==> src/rtl/stream_demux_pkg.sv <==
// Shared definitions for the 1-to-2 stream demultiplexer and its skid slices.
// Destination encoding and the two-entry slice occupancy states.
package stream_demux_pkg;

    localparam logic SEL_A = 1'b0;
    localparam logic SEL_B = 1'b1;

    typedef enum logic [1:0] {
        EMPTY = 2'd0,
        ONE   = 2'd1,
        FULL  = 2'd2
    } slice_state_t;

endpackage : stream_demux_pkg

==> src/rtl/stream_skid_slice.sv <==
// Two-entry (main + skid) valid/ready slice; a write becomes visible on out_* one edge later.
// in_ready is a flop (registered !FULL), so it never depends combinationally on out_ready.
module stream_skid_slice
    import stream_demux_pkg::*;
#(
    parameter int DATA_W = 8
) (
    input  logic              clk,
    input  logic              rst_n,
    input  logic              in_valid,
    output logic              in_ready,
    input  logic [DATA_W-1:0] in_data,
    output logic              out_valid,
    input  logic              out_ready,
    output logic [DATA_W-1:0] out_data
);

    slice_state_t      state;
    slice_state_t      state_nxt;
    logic              ready_q;
    logic [DATA_W-1:0] main_dat;
    logic [DATA_W-1:0] skid_dat;

    logic wr;
    logic rd;
    logic load_main_in;
    logic load_main_skid;
    logic load_skid;

    assign in_ready  = ready_q;
    assign out_valid = (state != EMPTY);
    assign out_data  = main_dat;

    assign wr = in_valid && ready_q;
    assign rd = out_valid && out_ready;

    always_ff @(posedge clk or negedge rst_n) begin
        if (!rst_n) begin
            state   <= EMPTY;
            ready_q <= 1'b0;
        end else begin
            state   <= state_nxt;
            ready_q <= (state_nxt != FULL);
        end
    end

    always_comb begin
        state_nxt      = state;
        load_main_in   = 1'b0;
        load_main_skid = 1'b0;
        load_skid      = 1'b0;
        case (state)
            EMPTY: begin
                if (wr) begin
                    state_nxt    = ONE;
                    load_main_in = 1'b1;
                end
            end
            ONE: begin
                if (wr && rd) begin
                    load_main_in = 1'b1;
                end else if (wr) begin
                    state_nxt = FULL;
                    load_skid = 1'b1;
                end else if (rd) begin
                    state_nxt = EMPTY;
                end
            end
            FULL: begin
                // ready_q is low here, so no write can arrive alongside the read.
                if (rd) begin
                    state_nxt      = ONE;
                    load_main_skid = 1'b1;
                end
            end
            default: begin
                state_nxt = EMPTY;
            end
        endcase
    end

    always_ff @(posedge clk or negedge rst_n) begin
        if (!rst_n) begin
            main_dat <= '0;
            skid_dat <= '0;
        end else begin
            if (load_main_in) begin
                main_dat <= in_data;
            end else if (load_main_skid) begin
                main_dat <= skid_dat;
            end
            if (load_skid) begin
                skid_dat <= in_data;
            end
        end
    end

endmodule : stream_skid_slice

==> src/rtl/stream_demux_1to2.sv <==
// Routes each accepted word to output A (sel=0) or B (sel=1) through a skid slice; 1 edge latency.
// in_ready follows the selected slice only, so a blocked destination stalls the input.
module stream_demux_1to2
    import stream_demux_pkg::*;
#(
    parameter int DATA_W = 8,
    parameter int CNT_W  = 8
) (
    input  logic              clk,
    input  logic              rst_n,
    input  logic              in_valid,
    output logic              in_ready,
    input  logic [DATA_W-1:0] in_data,
    input  logic              in_sel,
    output logic              out_a_valid,
    input  logic              out_a_ready,
    output logic [DATA_W-1:0] out_a_data,
    output logic              out_b_valid,
    input  logic              out_b_ready,
    output logic [DATA_W-1:0] out_b_data,
    output logic [CNT_W-1:0]  cnt_a,
    output logic [CNT_W-1:0]  cnt_b
);

    logic slice_a_ready;
    logic slice_b_ready;
    logic wr_a;
    logic wr_b;

    assign in_ready = (in_sel == SEL_B) ? slice_b_ready : slice_a_ready;
    assign wr_a     = in_valid && (in_sel == SEL_A);
    assign wr_b     = in_valid && (in_sel == SEL_B);

    stream_skid_slice #(
        .DATA_W (DATA_W)
    ) u_slice_a (
        .clk       (clk),
        .rst_n     (rst_n),
        .in_valid  (wr_a),
        .in_ready  (slice_a_ready),
        .in_data   (in_data),
        .out_valid (out_a_valid),
        .out_ready (out_a_ready),
        .out_data  (out_a_data)
    );

    stream_skid_slice #(
        .DATA_W (DATA_W)
    ) u_slice_b (
        .clk       (clk),
        .rst_n     (rst_n),
        .in_valid  (wr_b),
        .in_ready  (slice_b_ready),
        .in_data   (in_data),
        .out_valid (out_b_valid),
        .out_ready (out_b_ready),
        .out_data  (out_b_data)
    );

    // Delivery counters advance on the output handshake and wrap freely.
    always_ff @(posedge clk or negedge rst_n) begin
        if (!rst_n) begin
            cnt_a <= '0;
            cnt_b <= '0;
        end else begin
            if (out_a_valid && out_a_ready) begin
                cnt_a <= cnt_a + CNT_W'(1);
            end
            if (out_b_valid && out_b_ready) begin
                cnt_b <= cnt_b + CNT_W'(1);
            end
        end
    end

endmodule : stream_demux_1to2

==> config.mk <==
export PLATFORM = asap7
export DESIGN_NAME = stream_demux_1to2
export DESIGN_NICKNAME = d
export VERILOG_FILES = /design/src/rtl/stream_demux_pkg.sv /design/src/rtl/stream_skid_slice.sv /design/src/rtl/stream_demux_1to2.sv
export SDC_FILE = /design/constraint.sdc
export NUM_CORES = 1
export LEC_CHECK = 0
export BUFFER_PORTS_ARGS = -buffer_cell BUFx2_ASAP7_75t_R
export CORE_ASPECT_RATIO = 1.75
export CORE_UTILIZATION = 45
export CORNER = WC
export DETAILED_ROUTE_END_ITERATION = 7
export GPL_TIMING_DRIVEN = 0
export PLACE_DENSITY_LB_ADDON = 0.3
export SLEW_MARGIN = 40
export SYNTH_ARGS = -nofsm -noshare
export SYNTH_HDL_FRONTEND = slang
export SYNTH_SLANG_ARGS = --single-unit
export TNS_END_PERCENT = 50
==> constraint.sdc <==
# times in ps, capacitances in fF
create_clock -name clk -period 590 [get_ports clk]
set_input_delay 59 -clock clk [delete_from_list [all_inputs] [get_ports clk]]
set_output_delay 59 -clock clk [all_outputs]
set_load 1 [all_outputs]
==> results.cfg, run 1 <==
[power_and_ir_drop]
pwr-share-comb = 0.404
ir_drop_mv = 1.39
power.density_nw_per_um2 = 6840
clkPwrFrac = 0.123
power_leakage_nw = 413
seqPwrFrac = 0.472
switchingPower_mw = 0.106
finalPower_mw = 0.334
intPower_mw = 0.228
switching_share = 0.318

[logic_synthesis]
syn-cell-area_um2 = 38.9
synth_cell_types = 21
syn_area_per_cell_um2 = 0.148
synthCells = 262
ys_seq_elements = 54
synth-seq-area-share = 0.527
ys.warnings.count = 1

[grt]
grt_usage = 0.0718
grt_first_pass_wirelength_um = 1180
grt_pass1_vias = 2568
grt_max_degree = 25
gr-total-overflow = 0

[setup_path]
crit_family = buffers and inverters
worst_path_max_delay_cell = DFFASRHQNx1
critPathLaunchType = flop
max_stage_delay_ps = 117
cp_data_arrival_time_ps = 520
worstSetupPathType = reg2reg
crit_required_ps = 650
path_cells = INVx1 -> OR4x1 -> OR2x2 -> BUFx2 -> BUFx2 -> NAND2x1 -> OA21x2
cp-end-kind = flop
crit_top_cell = BUFx2
path_max_fanout = 10
critPathBufInv = 3

[floorplan]
die_h_um = 14.3
coreArea_um2 = 84.6
start_util = 0.459
rows = 45
die_width_um = 9.03
ios = 49
die_area_um2 = 129

[routing]
drt_iter0_drc = 34
firstDrtPassIters = 2
drt-total-wl_um = 703
post_drt_wl_per_cell_um = 1.51
antenna_left = 0
vias = 2590
vias_per_cell = 5.57
drc = 0

[clocking]
cts_tree = built
cts.sinks = 54
insertion_delay_ps = 85
cts_resized = 0
cts_buffer_depth = 2
cts_htree_levels = 2
path_clk_slew_ps = 45
clock-root-buffer = BUFx4
cts_buffers = 5

[placement]
gp_congestion = 0.548
numPortBuffers = 46
dp_hpwl_um = 526

[sta]
fmax_mhz = 2170
skew_ps = 6.02
period_minus_slack_ps = 460
rsz0062_at_grt = false
setup_tns_ps = 0
period_share = 0.780
finalHoldViolCount = 0
setup_viol = 0
relSlewSlack = 0.630
slew_viol_final = 0
tightest_slew_ps = 118

[cells_and_area]
area_growth_pct = 25.7
final_nets = 388
diodes = 0
drive_above_1_share = 0.347

[min_path]
hp-class = in2reg

[run]
drv_cap = 0

[run_status]
status = finished clean
## cell usage after synthesis
cell | number | share of area
DFFASRHQNx1 | 54 | 0.53
AND3x1 | 5 | 0.011
OA21x2 | 28 | 0.074
TIEHIx1 | 1 | 0.0011
INVx1 | 47 | 0.053
OR3x1 | 12 | 0.027
XNOR2x1 | 1 | 0.0045
OR2x2 | 6 | 0.014
AO21x1 | 11 | 0.025
AND5x2 | 1 | 0.0075
AND2x2 | 8 | 0.018
BUFx2 | 7 | 0.013
OAI21x1 | 8 | 0.024
NOR2x1 | 12 | 0.027
AOI21x1 | 3 | 0.0090
OR5x1 | 1 | 0.0030
OA222x2 | 7 | 0.032
NAND2x1 | 31 | 0.070
XNOR2x2 | 9 | 0.037
BUFx3 | 4 | 0.0090
OR4x1 | 6 | 0.016
## state kept, by name, summed over array words and instances (netlist names)
name                cells
u_slice_a.skid_dat      8
u_slice_a.out_data      8
u_slice_a.in_ready      1
u_slice_b.out_data      8
u_slice_b.in_ready      1
u_slice_b.skid_dat      8
cnt_b                   8
cnt_a                   8
u_slice_b.state         2
u_slice_a.state         2
## worst reg2reg max path: cells and delay by family, from the launching register on
kind            cells  stage delay, ps
simple gates        3             139
flops               1             117
compound gates      1              34
buf+inv             3             146
## worst paths after layout
path	start	cells past startpoint	end	slack, ps
setup reg to reg	u_slice_a.state[1]	7	u_slice_a.skid_dat[6]	130
hold reg to reg	cnt_b[7]	2	cnt_b[7]	99
setup / recovery	u_slice_a.state[1]	7	u_slice_a.skid_dat[6]	130
min in group asynchronous	rst_n	3	u_slice_a.out_data[5]	17
max in group asynchronous	rst_n	4	u_slice_b.out_data[7]	506
hold / removal	in_data[5]	2	u_slice_b.skid_dat[5]	7
## stage by stage
| stage | util | cell area, um2 | instances | hold WS (ps) | worst slack [ps] |
|---|---|---|---|---|---|
| 6_report | 0.577 | 48.9 | 465 | 7.48 | 130 |
| 5_1_grt | 0.577 | 48.9 | 465 | 5.17 | 113 |
| 4_1_cts | 0.577 | 48.9 | 465 | 7.30 | 130 |
| 3_5_place_dp | 0.565 | 47.8 | 453 | 66.5 | 135 |
| 3_3_place_gp | 0.557 | 47.2 | 451 | 89.2 | 139 |
| 2_1_floorplan | - | 41.2 | 315 | 30.8 | 161 |
## placed cells by master (no fill, tap or decap), drive strengths merged
master	Yosys	final
OA21	28	28
AND2	8	8
AND3	5	5
OA222	7	7
INV	47	48
NOR2	12	12
OR5	1	1
OR4	6	6
NAND2	31	31
XNOR2	10	10
AO21	11	11
AOI21	3	3
OR2	6	6
TIEHI	1	54
OAI21	8	8
OR3	12	12
DFFASRHQN	54	54
AND5	1	1
BUF	11	70
## cell families after synthesis
group | Yosys count | share of synthesized area
compound gates | 57 | 0.163
xor+xnor | 10 | 0.0416
other cells | 1 | 0.00113
buf+inv | 58 | 0.0750
flops | 54 | 0.527
simple gates | 82 | 0.193
## power by group through the flow
| stage | clock network, mW | registers, mW | logic [mW] |
|---|---|---|---|
| after global routing | 0.0444 | 0.161 | 0.143 |
| after CTS | 0.0420 | 0.158 | 0.136 |
| after global placement | 0 | 0.160 | 0.133 |
| after floorplan | 0 | 0.158 | 0.0987 |
| final | 0.0413 | 0.158 | 0.135 |
| after detailed placement | 0 | 0.161 | 0.135 |
## metal layers
| metal | up-vias | GRT usage | wire length (um) |
|---|---|---|---|
| M1 | 1007 | - | - |
| M2 | 1459 | 0.136 | 241 |
| M3 | 89 | 0.160 | 384 |
| M4 | 35 | 0.0237 | 47 |
| M5 | 0 | 0.0277 | 30 |
| M6 | 0 | 0 | 0 |
| M7 | - | 0 | 0 |
## layout make-up
type	instances	area, um2
Inverter	47	2.06
Sequential cell	54	20.5
Clock inverter	1	0.0729
Multi-Input combinational cell	149	15.4
Buffer	11	0.860
Timing Repair Buffer	52	4.32
Tie cell	54	2.36
Fill cell	490	35.8
Clock buffer	7	0.656
Tap cell	90	2.62
## repair_timing
action                     in CTS  in global routing
hold endpoints to repair       10                  0
hold buffers                    4                  0
setup endpoints to repair       0                  0
setup buffers                   0                  0
Note: power is estimated with default switching activity, not from simulation.
==> inputs of run 2 (changes only) <==
==> constraint.sdc (replaced) <==
# times in ps, capacitances in fF
create_clock -name clk -period 390 [get_ports clk]
set_input_delay 39 -clock clk [delete_from_list [all_inputs] [get_ports clk]]
set_output_delay 39 -clock clk [all_outputs]
set_load 1 [all_outputs]
==> run 2 against run 1 <==
Compared with the run above:
- the run now ends with negative setup slack unresolved
- largest power group unchanged
- die area did not move
- sequential share of layout area fell by 2.5 points
- critical endpoint is now cnt_a[7]
- utilization rose by 3.7 points
- worst hold slack got worse by 4.2 ps
- non-clock buffer count rose by 32
- final cell count rose by 7.1%
- routed wire length rose by 7.8%
- register-to-register slack got worse by 150 ps
==> results.cfg, run 2 (synthesis results as in run 1) <==
[run_status]
status = finished, violations left
violations = negative setup slack

[sta]
tightest_slew_ps = 90.0
slew_viol_final = 0
period_share = 1.05
skew_ps = 5.36
relSlewSlack = 0.719
fmax_mhz = 2430
period_minus_slack_ps = 411
whs_ps = 3.29
setup_viol = 6
rsz0062_at_grt = true
finalHoldViolCount = 0
setup_slack_ps = -20.9

[setup_path]
reg2reg_to = cnt_a[7]
worstSetupPathType = reg2reg
path_max_fanout = 4
cp_data_arrival_time_ps = 471
worstSetupPathDepth = 5
r2r_cells = 5
path_cells = AND2x2 -> OR4x1 -> OR3x1 -> OR4x1 -> XNOR2x2
reg2reg_from = u_slice_a.state[1]
worst_path_max_delay_cell = DFFASRHQNx1
max_stage_delay_ps = 107
r2r_slack_ps = -21
crit_top_cell = OR4x1
crit_start = u_slice_a.state[1]
critPathLaunchType = flop
cp-endpoint = cnt_a[7]
critPathBufInv = 0
crit_required_ps = 450
cp-end-kind = flop
crit_family = simple AND/OR/NAND/NOR gates

[floorplan]
coreArea_um2 = 84.6
rows = 45
die_area_um2 = 129
ios = 49
die_h_um = 14.3
start_util = 0.459
die_width_um = 9.03

[cells_and_area]
n_fill_cell = 475
final_nets = 421
fin_cells = 498
multi_input_area_um2 = 15.8
final_cell_mix = 79 x BUFx2, 54 x DFFASRHQNx1, 54 x TIEHIx1
layout.area.seq_um2 = 20.5
area_growth_pct = 33.8
layout_commonest_cell = BUFx2
drive_above_1_share = 0.404
diodes = 0

[grt]
grt_usage = 0.0756
grt_first_pass_wirelength_um = 1250
grt_pass1_vias = 2714
grt_max_degree = 23
gr-total-overflow = 0

[clocking]
cts_htree_levels = 2
cts_buffer_depth = 2
path_clk_slew_ps = 44
clock-root-buffer = BUFx4
insertion_delay_ps = 86
cts_tree = built
cts.sinks = 54
cts_buffers = 5

[placement]
numPortBuffers = 46
dp_hpwl_um = 541
dpl.cell_count = 453
gp_congestion = 0.527

[power_and_ir_drop]
power.density_nw_per_um2 = 10000
power_leakage_nw = 480
finalPower_mw = 0.521
ir_drop_mv = 2.44

[min_path]
hp-class = in2reg

[routing]
drc = 0
vias_per_cell = 5.56
drt-total-wl_um = 758
antenna_left = 0
vias = 2768
drt_iter0_drc = 55
firstDrtPassIters = 3
post_drt_wl_per_cell_um = 1.52

[run]
drv_cap = 0
run 2: cell count changes in the layout (fill, tap and decap cells not counted), moves of 2 or more:
cell	change
INVx1	-2
BUFx16f	-2
BUFx6f	+7
BUFx3	+3
BUFx2	+21
BUFx12f	+2
run 2: worst min path at each step:
stage	from	endpoint	slack (ps)	cells past startpoint
global route	out_b_ready	u_slice_b.state[1]	5	3
detailed placement	rst_n	u_slice_a.out_data[3]	52	1
finish	out_b_ready	u_slice_b.state[1]	3	3
CTS	out_b_ready	u_slice_b.state[1]	3	3
global placement	out_a_ready	u_slice_a.state[1]	69	2
floorplan	rst_n	cnt_a[0]	11	0
run 2: repair_timing:
action / in CTS / in global routing
endpoints found under the setup margin: 39 / 18
setup buffers: 16 / 7
pin swaps: 7 / 13
hold buffers: 14 / 0
resized for setup: 15 / 2
cloned: 1 / 1
endpoints found under the hold margin: 70 / 0
run 2: where the power goes:
group / total [mW] / switching [mW] / leakage, nW / internal, mW
sequential: 0.239 / 0.0368 / 142 / 0.202
clock: 0.0640 / 0.0418 / 11.7 / 0.0222
combinational: 0.218 / 0.0889 / 326 / 0.129
run 2: metrics by stage:
stage	setup TNS [ps]	area (um2)	worst slack, ps	util
after floorplan	-225	41.2	-37.7	-
after global placement	-1050	47.2	-58.2	0.558
after detailed placement	-1086	47.8	-58.5	0.565
after CTS	-62.6	51.2	-28.9	0.605
after global routing	-187	52.0	-29.1	0.614
final	-49.4	52.0	-20.9	0.614
run 2: worst register-to-register path, stage delays in order (launching register included):
cell	delay [ps]
DFFASRHQNx1	107
AND2x2	45
OR4x1	64
OR3x1	61
OR4x1	64
XNOR2x2	45
run 2: final cells by class:
| cell class | instances | share of cell area |
|---|---|---|
| sequential | 54 | 0.394 |
| multi-input combinational | 150 | 0.303 |
| timing repair buffer | 86 | 0.132 |
| tap | 90 | 0.0505 |
| tie | 54 | 0.0454 |
| inverter | 47 | 0.0404 |
| buffer | 9 | 0.0205 |
| clock buffer | 6 | 0.0112 |
| clock inverter | 2 | 0.00308 |
run 2: routing by layer:
| metal | share of wire | wire length (um) | GRT usage | vias to the layer above |
|---|---|---|---|---|
| M5 | 0.034 | 26 | 0.0264 | 0 |
| M6 | 0 | 0 | 0 | 0 |
| M1 | - | - | - | 1076 |
| M2 | 0.32 | 242 | 0.142 | 1539 |
| M3 | 0.57 | 429 | 0.171 | 122 |
| M4 | 0.078 | 59 | 0.0257 | 31 |
| M7 | 0 | 0 | 0 | - |
==> inputs of run 3 (changes only) <==
--- a/config.mk
+++ b/config.mk
@@ -6,7 +6,7 @@
 export NUM_CORES = 1
 export LEC_CHECK = 0
 export BUFFER_PORTS_ARGS = -buffer_cell BUFx2_ASAP7_75t_R
-export CORE_ASPECT_RATIO = 1.75
+export CORE_ASPECT_RATIO = 0.7
 export CORE_UTILIZATION = 45
 export CORNER = WC
 export DETAILED_ROUTE_END_ITERATION = 7
==> run 3 against run 2 <==
Compared with the run above:
- the run still ends with negative setup slack unresolved
- via count up 1.8%
- critical path depth unchanged
- global-route usage down 0.32 points
- sequential cell count unchanged
- sequential power about the same
- clock-buffer cell count unchanged
- die area down 0.67%
- clock skew up 2.8 ps
- critical endpoint unchanged
- highest routed layer unchanged
==> results.cfg, run 3 (synthesis results as in run 1) <==
[sta]
setup_viol = 6
finalHoldViolCount = 0
rsz0062_at_grt = true
skew_ps = 8.13
relSlewSlack = 0.664
tightest_slew_ps = 107
setup_slack_ps = -18.8
period_minus_slack_ps = 409
setup_tns_ps = -75.7
fmax_mhz = 2450
slew_viol_final = 0
period_share = 1.05

[grt]
grt_max_degree = 24
grt_pass1_vias = 2603
grt_usage = 0.0725
grt_first_pass_wirelength_um = 1200
gr-total-overflow = 0

[floorplan]
coreArea_um2 = 83.7
die_width_um = 13.1
die_area_um2 = 128
rows = 28
start_util = 0.464
die_h_um = 9.78
ios = 49

[setup_path]
critPathLaunchType = flop
crit_required_ps = 456
cp-end-kind = flop
worstSetupPathType = reg2reg
path_max_fanout = 5
cp_data_arrival_time_ps = 475

[power_and_ir_drop]
ir_drop_mv = 4.93
seqPwrFrac = 0.450
intPower_mw = 0.361
switchingPower_mw = 0.171
pwr-share-comb = 0.416
switching_share = 0.321
power.density_nw_per_um2 = 10200
clkPwrFrac = 0.135
power_leakage_nw = 508

[cells_and_area]
drive_above_1_share = 0.419
fin_cells = 471
area_growth_pct = 34.4
utilization = 0.624
layout_commonest_cell = BUFx2
diodes = 0
final_nets = 428
final_cell_mix = 83 x BUFx2, 54 x DFFASRHQNx1, 54 x TIEHIx1
design_area_um2 = 52.2

[clocking]
cts_buffers = 5
cts_htree_levels = 2
cts.sinks = 54
path_clk_slew_ps = 46
cts_buffer_depth = 2
cts_tree = built
clock-root-buffer = BUFx4
insertion_delay_ps = 88

[routing]
drc = 0
vias_per_cell = 5.98
firstDrtPassIters = 3
antenna_left = 0
drt_iter0_drc = 43
post_drt_wl_per_cell_um = 1.58
vias = 2817
drt-total-wl_um = 746

[placement]
place_ws_ps = -63.0
dp_hpwl_um = 543
dpl.cell_count = 419
dpl_cell_area_um2 = 46.8
numPortBuffers = 46
gp_congestion = 0.538

[run_status]
violations = negative setup slack
status = finished, violations left

[run]
drv_cap = 0

[min_path]
hp-class = in2reg
[run 3: cell types whose count changed in the layout (fill, tap and decap cells not counted), sizes merged]
| cell | change |
|---|---|
| BUF | +6 |
| AOI21 | +1 |
[run 3: metrics by stage]
stage	power, mW	hold WS [ps]
after floorplan	0.388	10.8
after global placement	0.444	66.4
after detailed placement	0.449	52.9
after CTS	0.531	2.01
after global routing	0.552	4.16
final	0.532	4.03
[run 3: path summary, 6_finish.rpt]
| kind | end | slack [ps] | from | cells after the start |
|---|---|---|---|---|
| worst max-delay path | cnt_a[7] | -19 | u_slice_a.state[0] | 5 |
| worst min-delay path | u_slice_b.state[1] | 4 | out_b_ready | 3 |
| worst max register to register | cnt_a[7] | -19 | u_slice_a.state[0] | 5 |
| worst min register to register | cnt_b[7] | 101 | cnt_b[7] | 2 |
| max in group asynchronous | u_slice_b.out_data[2] | 307 | rst_n | 5 |
| min in group asynchronous | cnt_a[2] | 14 | rst_n | 4 |
[run 3: critical path: stages (launching register included)]
cell         delay (ps)
DFFASRHQNx1         108
AND2x2               43
OR4x1                64
OR3x1                62
OR4x1                65
XNOR2x2              45
[run 3: power by group through the flow]
stage	Clock, mW	Sequential, mW	Combinational (mW)
floorplan	0	0.238	0.150
global placement	0	0.242	0.202
detailed placement	0	0.243	0.206
CTS	0.0726	0.240	0.218
global route	0.0761	0.243	0.233
finish	0.0716	0.239	0.221
[run 3: repair_timing]
item | 4_1_cts | 5_1_grt
gates cloned | 2 | 0
hold buffers | 14 | 0
endpoints found under the setup margin | 39 | 20
setup buffers | 14 | 17
endpoints found under the hold margin | 57 | 0
pin swaps | 12 | 15
gates resized for setup | 22 | 5
[run 3: area by class of cell]
| class | instances | area [um2] |
|---|---|---|
| fillers | 448 | 31.4 |
| flip-flops and latches | 54 | 20.5 |
| multi-input cells | 151 | 16.0 |
| repair buffers | 93 | 7.49 |
| tie cells | 54 | 2.36 |
| inverters | 47 | 2.14 |
| well taps | 56 | 1.63 |
| plain buffers | 8 | 1.20 |
| clock buffers | 6 | 0.714 |
| clock inverters | 2 | 0.190 |
[run 3: per-layer routing]
layer	global-route usage	up-vias	wire (um)
M7	0	-	0
M6	0	0	0
M5	0.0224	0	27
M4	0.0327	30	72
M3	0.128	144	340
M2	0.178	1551	305
M1	-	1092	-
